===== src/rtl/immediate_decode_pipe.sv =====
// Pipelined immediate decoder with a 2-entry output FIFO (XLEN = 32 or 64).
// Define IMM_ILLEGAL_EN to add a per-entry out_illegal flag.
module immediate_decode_pipe #(
    parameter int XLEN = 32
) (
    input  logic            clk,
    input  logic            reset,
    input  logic            flush,
    input  logic            in_valid,
    output logic            in_ready,
    input  logic [31:0]     in_instr,
    input  logic [XLEN-1:0] in_pc,
    output logic            out_valid,
    input  logic            out_ready,
    output logic [XLEN-1:0] out_imm,
    output logic [2:0]      out_fmt,
    output logic [4:0]      out_zimm,
    output logic [XLEN-1:0] out_target
`ifdef IMM_ILLEGAL_EN
    ,
    output logic            out_illegal
`endif
);

    localparam logic [2:0] FMT_NONE = 3'd0;
    localparam logic [2:0] FMT_I    = 3'd1;
    localparam logic [2:0] FMT_S    = 3'd2;
    localparam logic [2:0] FMT_B    = 3'd3;
    localparam logic [2:0] FMT_U    = 3'd4;
    localparam logic [2:0] FMT_J    = 3'd5;
    localparam logic [2:0] FMT_CSR  = 3'd6;

    generate
        if (XLEN != 32 && XLEN != 64) begin : g_bad_xlen
            $error("immediate_decode_pipe: XLEN must be 32 or 64");
        end
    endgenerate

    // Combinational decode of the offered instruction
    logic [2:0]      dec_fmt;
    logic [31:0]     dec_imm32;
    logic [4:0]      dec_zimm;
    logic            dec_pc_rel;
    logic [XLEN-1:0] dec_imm;
    logic [XLEN-1:0] dec_target;

    always_comb begin
        dec_fmt    = FMT_NONE;
        dec_imm32  = 32'h0;
        dec_zimm   = 5'h0;
        dec_pc_rel = 1'b0;
        case (in_instr[6:0])
            7'b0010011, 7'b0000011, 7'b1100111: begin
                dec_fmt   = FMT_I;
                dec_imm32 = {{20{in_instr[31]}}, in_instr[31:20]};
            end
            7'b0100011: begin
                dec_fmt   = FMT_S;
                dec_imm32 = {{20{in_instr[31]}}, in_instr[31:25], in_instr[11:7]};
            end
            7'b1100011: begin
                dec_fmt    = FMT_B;
                dec_pc_rel = 1'b1;
                dec_imm32  = {{19{in_instr[31]}}, in_instr[31], in_instr[7],
                              in_instr[30:25], in_instr[11:8], 1'b0};
            end
            7'b0110111: begin
                dec_fmt   = FMT_U;
                dec_imm32 = {in_instr[31:12], 12'h0};
            end
            7'b0010111: begin
                dec_fmt    = FMT_U;
                dec_pc_rel = 1'b1;
                dec_imm32  = {in_instr[31:12], 12'h0};
            end
            7'b1101111: begin
                dec_fmt    = FMT_J;
                dec_pc_rel = 1'b1;
                dec_imm32  = {{11{in_instr[31]}}, in_instr[31], in_instr[19:12],
                              in_instr[20], in_instr[30:21], 1'b0};
            end
            7'b1110011: begin
                // CSR address is zero-extended, so bit 31 of imm32 stays 0
                dec_fmt   = FMT_CSR;
                dec_imm32 = {20'h0, in_instr[31:20]};
                dec_zimm  = in_instr[19:15];
            end
            default: begin
                dec_fmt = FMT_NONE;
            end
        endcase
    end

    assign dec_imm    = XLEN'($signed(dec_imm32));
    assign dec_target = in_pc + (dec_pc_rel ? dec_imm : {{(XLEN-3){1'b0}}, 3'd4});

`ifdef IMM_ILLEGAL_EN
    logic dec_illegal;
    assign dec_illegal = (dec_fmt == FMT_NONE) || (in_instr[1:0] != 2'b11);
`endif

    // Handshake: input moves on in_valid & in_ready, output on out_valid & out_ready.
    // in_ready is a register (count < 2 after the edge), so out_ready never reaches it combinationally.
    logic [1:0]      count;
    logic [1:0]      count_next;
    logic            head;
    logic            wr_idx;
    logic            push;
    logic            pop;

    logic [XLEN-1:0] imm_q    [2];
    logic [XLEN-1:0] target_q [2];
    logic [2:0]      fmt_q    [2];
    logic [4:0]      zimm_q   [2];
`ifdef IMM_ILLEGAL_EN
    logic            ill_q    [2];
`endif

    assign push       = in_valid && in_ready;
    assign pop        = out_valid && out_ready;
    assign wr_idx     = head ^ count[0];
    assign count_next = count + {1'b0, push} - {1'b0, pop};

    always_ff @(posedge clk or posedge reset) begin
        if (reset) begin
            count    <= 2'd0;
            head     <= 1'b0;
            in_ready <= 1'b0;
            for (int i = 0; i < 2; i++) begin
                imm_q[i]    <= '0;
                target_q[i] <= '0;
                fmt_q[i]    <= 3'd0;
                zimm_q[i]   <= 5'd0;
`ifdef IMM_ILLEGAL_EN
                ill_q[i]    <= 1'b0;
`endif
            end
        end else if (flush) begin
            count    <= 2'd0;
            head     <= 1'b0;
            in_ready <= 1'b1;
        end else begin
            if (push) begin
                imm_q[wr_idx]    <= dec_imm;
                target_q[wr_idx] <= dec_target;
                fmt_q[wr_idx]    <= dec_fmt;
                zimm_q[wr_idx]   <= dec_zimm;
`ifdef IMM_ILLEGAL_EN
                ill_q[wr_idx]    <= dec_illegal;
`endif
            end
            if (pop) begin
                head <= ~head;
            end
            count    <= count_next;
            in_ready <= (count_next != 2'd2);
        end
    end

    assign out_valid  = (count != 2'd0);
    assign out_imm    = imm_q[head];
    assign out_target = target_q[head];
    assign out_fmt    = fmt_q[head];
    assign out_zimm   = zimm_q[head];
`ifdef IMM_ILLEGAL_EN
    assign out_illegal = ill_q[head];
`endif

endmodule

===== config.mk =====
export PLATFORM = asap7
export DESIGN_NAME = immediate_decode_pipe
export DESIGN_NICKNAME = d
export VERILOG_FILES = /design/src/rtl/immediate_decode_pipe.sv
export SDC_FILE = /design/constraint.sdc
export NUM_CORES = 1
export LEC_CHECK = 0
export BUFFER_PORTS_ARGS = -buffer_cell BUFx3_ASAP7_75t_R
export CAP_MARGIN = 15
export CORE_MARGIN = 1
export CORE_UTILIZATION = 30
export CORNER = TC
export CTS_CLUSTER_DIAMETER = 30
export DETAILED_ROUTE_END_ITERATION = 7
export SYNTH_ARGS = -nofsm -noshare
export SYNTH_HDL_FRONTEND = slang
export SYNTH_SLANG_ARGS = --single-unit

===== constraint.sdc =====
# times in ps, capacitances in fF
create_clock -name clk -period 580 [get_ports clk]
set_input_delay 58 -clock clk [delete_from_list [all_inputs] [get_ports clk]]
set_output_delay 58 -clock clk [all_outputs]
set_load 10 [all_outputs]

==> results of run 1 <==
[critical path, delay by kind of cell]
kind,cells,cell delay (ps)
XOR/XNOR,1,38
adder cells (fa/ha/maj),1,31
AND/OR/NAND/NOR,2,63
AO/OA/AOI/OAI,7,229
buffers and inverters,4,106
[synthesized netlist by cell type, drive strengths merged (4+ instances only)]
cell and n:
AO21 106, OR5 4, OA211 29, AO31 9, OAI21 14, DFFASRHQN 148, OA31 12, MAJ 13
AND5 4, AO22 11, AO221 19, OR2 36, OR3 38, AO211 5, OR4 19, OA21 205
NAND2 207, AND3 70, NOR2 28, XNOR2 40, OA221 4, INV 133, AOI221 9, AOI211 4
AO32 18, AOI22 8, AND4 38, BUF 105, NAND3 7, AND2 75, XOR2 20, AOI21 13
[per-layer routing]
| metal | vias up | share of wire, % | GRT usage [%] |
|---|---|---|---|
| M6 | 0 | 0 | 0 |
| M2 | 8289 | 40 | 20.25 |
| M7 | - | 0 | 0 |
| M5 | 2 | 3.9 | 2.922 |
| M3 | 982 | 46 | 15.54 |
| M4 | 122 | 11 | 3.090 |
| M1 | 5411 | - | - |
[registers in the layout, indices dropped and copies added, names as in the netlist]
name / cells
zimm_q: 10
target_q: 64
in_ready: 1
imm_q: 64
count: 2
fmt_q: 6
head: 1
[final cells by class]
class                   count  area (um^2)
fillers                  2902        397.2
multi-input cells        1076        114.6
flip-flops and latches    148        56.10
repair buffers            171        15.32
tie cells                 148        6.474
clock buffers              20        5.890
inverters                 133        5.861
well taps                 182        5.307
clock inverters            12        2.158
[stage by stage]
step | total power [mW] | instances | utilization, % | instance area [um^2] | setup slack, ps
2_1_floorplan | 0.9150 | 1610 | - | 191.4 | 28.70
3_3_place_gp | 1.024 | 1855 | 33.41 | 203.5 | 31.63
3_5_place_dp | 1.028 | 1855 | 33.41 | 203.5 | 29.79
4_1_cts | 1.417 | 1889 | 34.76 | 211.7 | 111.2
5_1_grt | 1.454 | 1890 | 34.77 | 211.8 | 95.53
6_report | 1.407 | 1890 | 34.77 | 211.8 | 106.3
[kinds of logic (layout without fill, tap and decap cells)]
family | Yosys count | count (layout) | synth area share, %
adder cells (fa/ha/maj) | 14 | 14 | 1.033
buffers and inverters | 238 | 336 | 7.647
AO/OA/AOI/OAI | 474 | 474 | 29.62
other | 1 | 148 | 0.02365
flip-flops | 148 | 148 | 30.34
AND/OR/NAND/NOR | 528 | 528 | 26.13
XOR/XNOR | 60 | 60 | 5.211
[worst paths after layout]
kind                               from           end  slack [ps]  cells after the start
min                        in_instr[19]     zimm_q[9]           7                      3
max in group asynchronous         reset   target_q[4]         394                      4
max reg2reg                    count[0]      imm_q[1]         178                      5
max                         in_instr[4]  target_q[23]         106                     15
min in group asynchronous         reset     imm_q[57]          13                      3
min reg2reg                target_q[34]  target_q[34]          58                      1
[report_power, final]
part	internal [mW]	leakage [nW]	switching, mW
Clock	0.229	11.0	0.157
Sequential	0.381	26.1	0.0581
Combinational	0.247	133	0.334
==> flow_summary_export.csv, run 1 <==
group,metric,value,unit
clocking,ctsHoldBuffers,2,
placement,gp_congestion,0.5953,
clocking,cts_resized,0,
timing,skew,6.854,ps
die,rows,91,
timing,min_period,473.7,ps
grt,grt_usage,8.491,%
synth,yosys-top-cells-area,"DFFASRHQNx1 (30%), OA21x2 (11%), NAND2x1 (9.7%), AO21x1 (5.0%), AND2x2 (3.5%)",
final_layout,area_delta_synth_final,14.51,%
die,core,609.0,um^2
final_layout,layout_commonest_cell,"NAND2x1",
grt,grt_max_degree,147,
synth,synth.largest_area_cell,"DFFASRHQNx1",
route,wl_per_cell,2.721,um
critical_path,path_cells,"BUFx3 > INVx1 > AND3x1 > BUFx3 > OA31x2 > OR3x1 > FAx1 > INVx1 > AO31x2 > AO221x1 > AO21x1 > AO33x2 > OA22x2 > XOR2x2 > OA21x2",
critical_path,cp.required,638,ps
final_layout,drive_gt1_share,38.99,%
outcome,outcome,"finished clean",
clocking,clockBufferDepth,2,
clocking,htreeDepth,4,
timing,fmax,2111,MHz
clocking,clk_pin_slew,14,ps
critical_path,cp_max_fo,14,
synth,synthArstFlopShare,100.0,%
route,wirelength_m2,2042,um
critical_path,critPathMaxStageDelay,47,ps
critical_path,worstSetupEndpointType,"flop",
die,initial_core_util,30.37,%
die,die_h,26.83,um
grt,overflow,0,
timing,setup_violations,0,
power,peakVddDrop,2012,uV
clocking,insertion_delay,81,ps
timing,rsz0062_at_grt,"false",
power,p_per_area,6644,nW/um^2
synth,syn_area,184.9,um^2
route,first_iter_violations,336,
route,drcViolationCount,0,
route,vias,14810,
route,route.antenna.remaining_nets,0,
final_layout,num_antenna_cells,0,
grt,grt_pass1_vias,12640,
timing,maxSlewHeadroom,21.20,%
die,die_area,719.7,um^2
timing,hold_slack,7.175,ps
timing,tns,0,ps
route,route.m3.wl,2345,um
min_path,hold_class,"input pin to flop",
route,drtPass1Iterations,4,
clocking,cts_setup_buffers,0,
final_layout,mostFrequentLayoutCells,"NAND2x1 (206), OA21x2 (205), BUFx3 (164), DFFASRHQNx1 (148), TIEHIx1 (148)",
synth,netlist_instances,1463,
power,leakagePower,170.1,nW
synth,synth_top_area_share,30.34,%
synth,synth-seq-area-share,30.34,%
synth,synth-main-ff-cell,"DFFASRHQNx1",
synth,ys_ff_latch,148,
synth,synth_warnings,1,
clocking,cts.sinks,148,
route,wl_m4,551,um
timing,final_max_slew_viol_count,0,
placement,dp_hpwl,3934,um
route,viasPerCell,7.834,
timing,worst_pin_slew,252.2,ps
die,num_io_pins,143,
clocking,cts_tree,"done",
critical_path,start_kind,"input pin",
run,drv_cap,0,
synth,postSynthAreaPerCell,0.1264,um^2
synth,ys_types,52,
grt,grt_first_pass_wirelength,7557,um
critical_path,cp_slowest_cell,"AO33x2",
die,fp.dieW,26.83,um
timing,finalHoldViolCount,0,
clocking,cts_buffers,17,
timing,fin_crit_sh,81.67,%
route,wirelength,5142,um
placement,io_buffer_count,142,
clocking,root_buffer,"BUFx8",
final_layout,fin_nets,1765,
critical_path,worstPathArrival,531,ps
critical_path,worstSetupPathType,"input pin to flop",
(Power assumes the default switching activity.)
==> run 2: changes to the inputs <==
--- a/config.mk
+++ b/config.mk
@@ -5,6 +5,7 @@
 export SDC_FILE = /design/constraint.sdc
 export NUM_CORES = 1
 export LEC_CHECK = 0
+export ABC_AREA = 1
 export BUFFER_PORTS_ARGS = -buffer_cell BUFx3_ASAP7_75t_R
 export CAP_MARGIN = 15
 export CORE_MARGIN = 1
==> constraint.sdc (replaced) <==
# times in ps, capacitances in fF
create_clock -name clk -period 490 [get_ports clk]
set_input_delay 49 -clock clk [delete_from_list [all_inputs] [get_ports clk]]
set_output_delay 49 -clock clk [all_outputs]
set_load 10 [all_outputs]
==> run 2 against run 1 <==
Against the previous run:
- synthesized cell count is 3.9% lower
- largest power group unchanged
- worst hold slack gained 0.60 ps
- combinational power grew 100%
- critical path type is now flop to output pin
- clock-buffer cell count down 1
==> flow_summary_export.csv, run 2 <==
group,metric,value,unit
outcome,outcome,"finished clean",
synth,synth-main-ff-cell,"DFFASRHQNx1",
power,p_switching,1.005,mW
route,route.m3.wl,2205,um
timing,finalHoldViolCount,0,
synth,synth_fa_ha_area_share,0.2623,%
clocking,insertion_delay,84,ps
power,p_int,1.158,mW
timing,worst_pin_slew,225.0,ps
synth,ys_ff_latch,148,
critical_path,worstSetupEndpointType,"output pin",
placement,dpl-instance-area,202.3,um^2
timing,setup_ws,30.04,ps
final_layout,drive_gt1_share,26.80,%
power,peakVddDrop,3726,uV
critical_path,worstPathArrival,411,ps
route,drcViolationCount,0,
placement,pre_cts_slack,-1.519,ps
critical_path,start_kind,"flop",
die,num_io_pins,143,
synth,netlist_instances,1406,
route,route.antenna.remaining_nets,0,
critical_path,ff2ff_path_depth,7,
clocking,cts_buffers,17,
grt,grt_usage,7.985,%
final_layout,layout_commonest_cell,"NOR2x1",
timing,final_max_slew_viol_count,0,
route,wirelength_m2,1765,um
final_layout,area_delta_synth_final,18.38,%
synth,synthArstFlopShare,100.0,%
clocking,cts_setup_buffers,0,
timing,fmax,2174,MHz
power,power.share.sequential,26.4,%
critical_path,cp_max_fo,60,
placement,gp_congestion,0.5840,
route,first_iter_violations,195,
critical_path,critPathMaxStageDelay,70,ps
die,die_area,694.3,um^2
route,drtPass1Iterations,5,
route,viasPerCell,6.812,
route,vias,13030,
timing,skew,11.14,ps
route,wirelength,4553,um
final_layout,fin_nets,1792,
timing,setup_violations,0,
die,die_h,26.35,um
die,initial_core_util,30.46,%
synth,synth.most_common_cell,"NOR2x1",
route,wl_m4,397,um
synth,yosys.area_share.simple,29.78,%
power,swShare,46.45,%
clocking,root_buffer,"BUFx8",
final_layout,largestRegisters,"imm_q x64, target_q x64, zimm_q x10",
synth,synth_comb_area_leader,"simple AND/OR/NAND/NOR gates",
die,rows,89,
critical_path,worstSetupPathType,"flop to output pin",
final_layout,stdcell_area,210.6,um^2
die,core,583.9,um^2
timing,maxSlewHeadroom,29.69,%
power,comb_power_share,53.6,%
synth,synth-seq-area-share,31.54,%
critical_path,cp_slowest_cell,"DFFASRHQNx1",
critical_path,cp_num_cells,5,
grt,grt_max_degree,115,
critical_path,cp_top_family,"buffers and inverters",
synth,synth_warnings,1,
clocking,clockBufferDepth,2,
final_layout,num_antenna_cells,0,
synth,synth-compound-area-share,25.89,%
power,clockPowerShare,20.0,%
synth,ys_types,38,
grt,grt_pass1_vias,12030,
final_layout,mostFrequentLayoutCells,"NOR2x1 (229), BUFx3 (184), AOI21x1 (177), DFFASRHQNx1 (148), TIEHIx1 (148)",
synth,synth.largest_area_cell,"DFFASRHQNx1",
clocking,cts_tree,"done",
synth,synth-xor-area-share,5.418,%
critical_path,path_cells,"BUFx6f > BUFx24 > NOR2x1 > AO21x1 > BUFx3",
clocking,cts_resized,0,
synth,netlist_top_cells_count,"NOR2x1 (229), AOI21x1 (177), INVx1 (150)",
min_path,hold_class,"input pin to flop",
synth,synth_top_area_share,31.54,%
placement,dp_hpwl,3656,um
clocking,clk_pin_slew,14,ps
final_layout,final_core_util,36.06,%
placement,io_buffer_count,142,
die,fp.dieW,26.35,um
synth,syn_area,177.9,um^2
critical_path,cp_num_buf_inv,3,
timing,rsz0062_at_grt,"false",
synth,yosys-top-cells-area,"DFFASRHQNx1 (32%), AOI21x1 (12%), NOR2x1 (11%), AO21x1 (7.2%), NAND2x1 (6.8%)",
clocking,htreeDepth,4,
clocking,cts.sinks,148,
grt,grt_first_pass_wirelength,6870,um
run,drv_cap,0,
timing,fin_crit_sh,93.87,%
synth,postSynthAreaPerCell,0.1265,um^2
critical_path,cp.required,441,ps
power,leakagePower,167.1,nW
final_layout,fillers,2847,
grt,overflow,0,
min_path,min_path_cells,3,
power,p_per_area,10270,nW/um^2
route,wl_per_cell,2.380,um
timing,min_period,460.0,ps
[run 2: cell types whose count changed after synthesis, sizes merged, moves of 36 or more]
cell,delta
AND4,-38
NOR2,+223
BUF,-48
OA21,-202
AO21,+42
AOI21,+164
AND3,-62
OR3,-36
NAND2,-41
OAI21,+83
[run 2: repair_timing]
action / CTS / global route
endpoints found under the setup margin: 0 / 0
hold buffers: 11 / 0
endpoints found under the hold margin: 28 / 0
[run 2: power groups by stage]
stage                     Sequential (mW)  Clock, mW  Combinational [mW]
after floorplan                     0.570          0               0.933
after global placement              0.576          0                1.16
after detailed placement            0.578          0                1.16
after CTS                           0.572      0.439                1.17
after global routing                0.579      0.452                1.21
final                               0.571      0.434                1.16
[run 2: stage by stage]
stage               setup TNS, ps  power, mW  hold WS [ps]  instances
detailed placement         -2.610      1.742         59.66       1869
global route                    0      2.238         4.549       1913
finish                          0      2.163         7.778       1913
global placement                0      1.735         59.54       1869
floorplan                       0      1.503         47.97       1553
CTS                             0      2.179         4.220       1912
[run 2: metal layers]
layer	vias to the layer above	global-route usage (%)	share of wire [%]
M7	-	0	0
M6	0	0	0
M5	0	2.458	4.0
M4	111	2.783	8.7
M3	637	15.79	48
M2	7322	18.02	39
M1	4962	-	-
[run 2: cell families (layout without fill, tap and decap cells)]
group                      after synthesis  count (layout)
and+or+nand+nor                        543             543
AOI/OAI and AO/OA                      430             430
buffers and inverters                  221             403
DFF                                    148             148
xor gates and xnor gates                60              60
adders and majority gates                3               3
other                                    1             148
[run 2: worst register-to-register path, stage by stage (launching register included)]
cell         delay (ps)
DFFASRHQNx1          77
XOR2x2               46
BUFx3                29
AND2x2               64
INVx1                27
BUFx3                42
AND2x2               41
AOI21x1              12
[run 2: layout make-up]
type | count | area (um^2) | area share (%)
inverter | 164 | 7.538 | 3.579
timing repair buffer | 207 | 19.06 | 9.049
tap | 178 | 5.190 | 2.465
sequential | 148 | 56.10 | 26.64
tie | 148 | 6.474 | 3.074
clock inverter | 13 | 1.443 | 0.6854
multi-input combinational | 1036 | 109.1 | 51.82
clock buffer | 19 | 5.657 | 2.686
[run 2: final timing paths]
kind / startpoint / endpoint / slack, ps
setup / recovery: head / out_target[27] / 30
max in group asynchronous: reset / imm_q[56] / 343
hold / removal: in_pc[0] / target_q[0] / 8
setup reg to reg: count[0] / imm_q[1] / 121
min in group asynchronous: reset / imm_q[3] / 10
hold reg to reg: fmt_q[2] / fmt_q[2] / 61
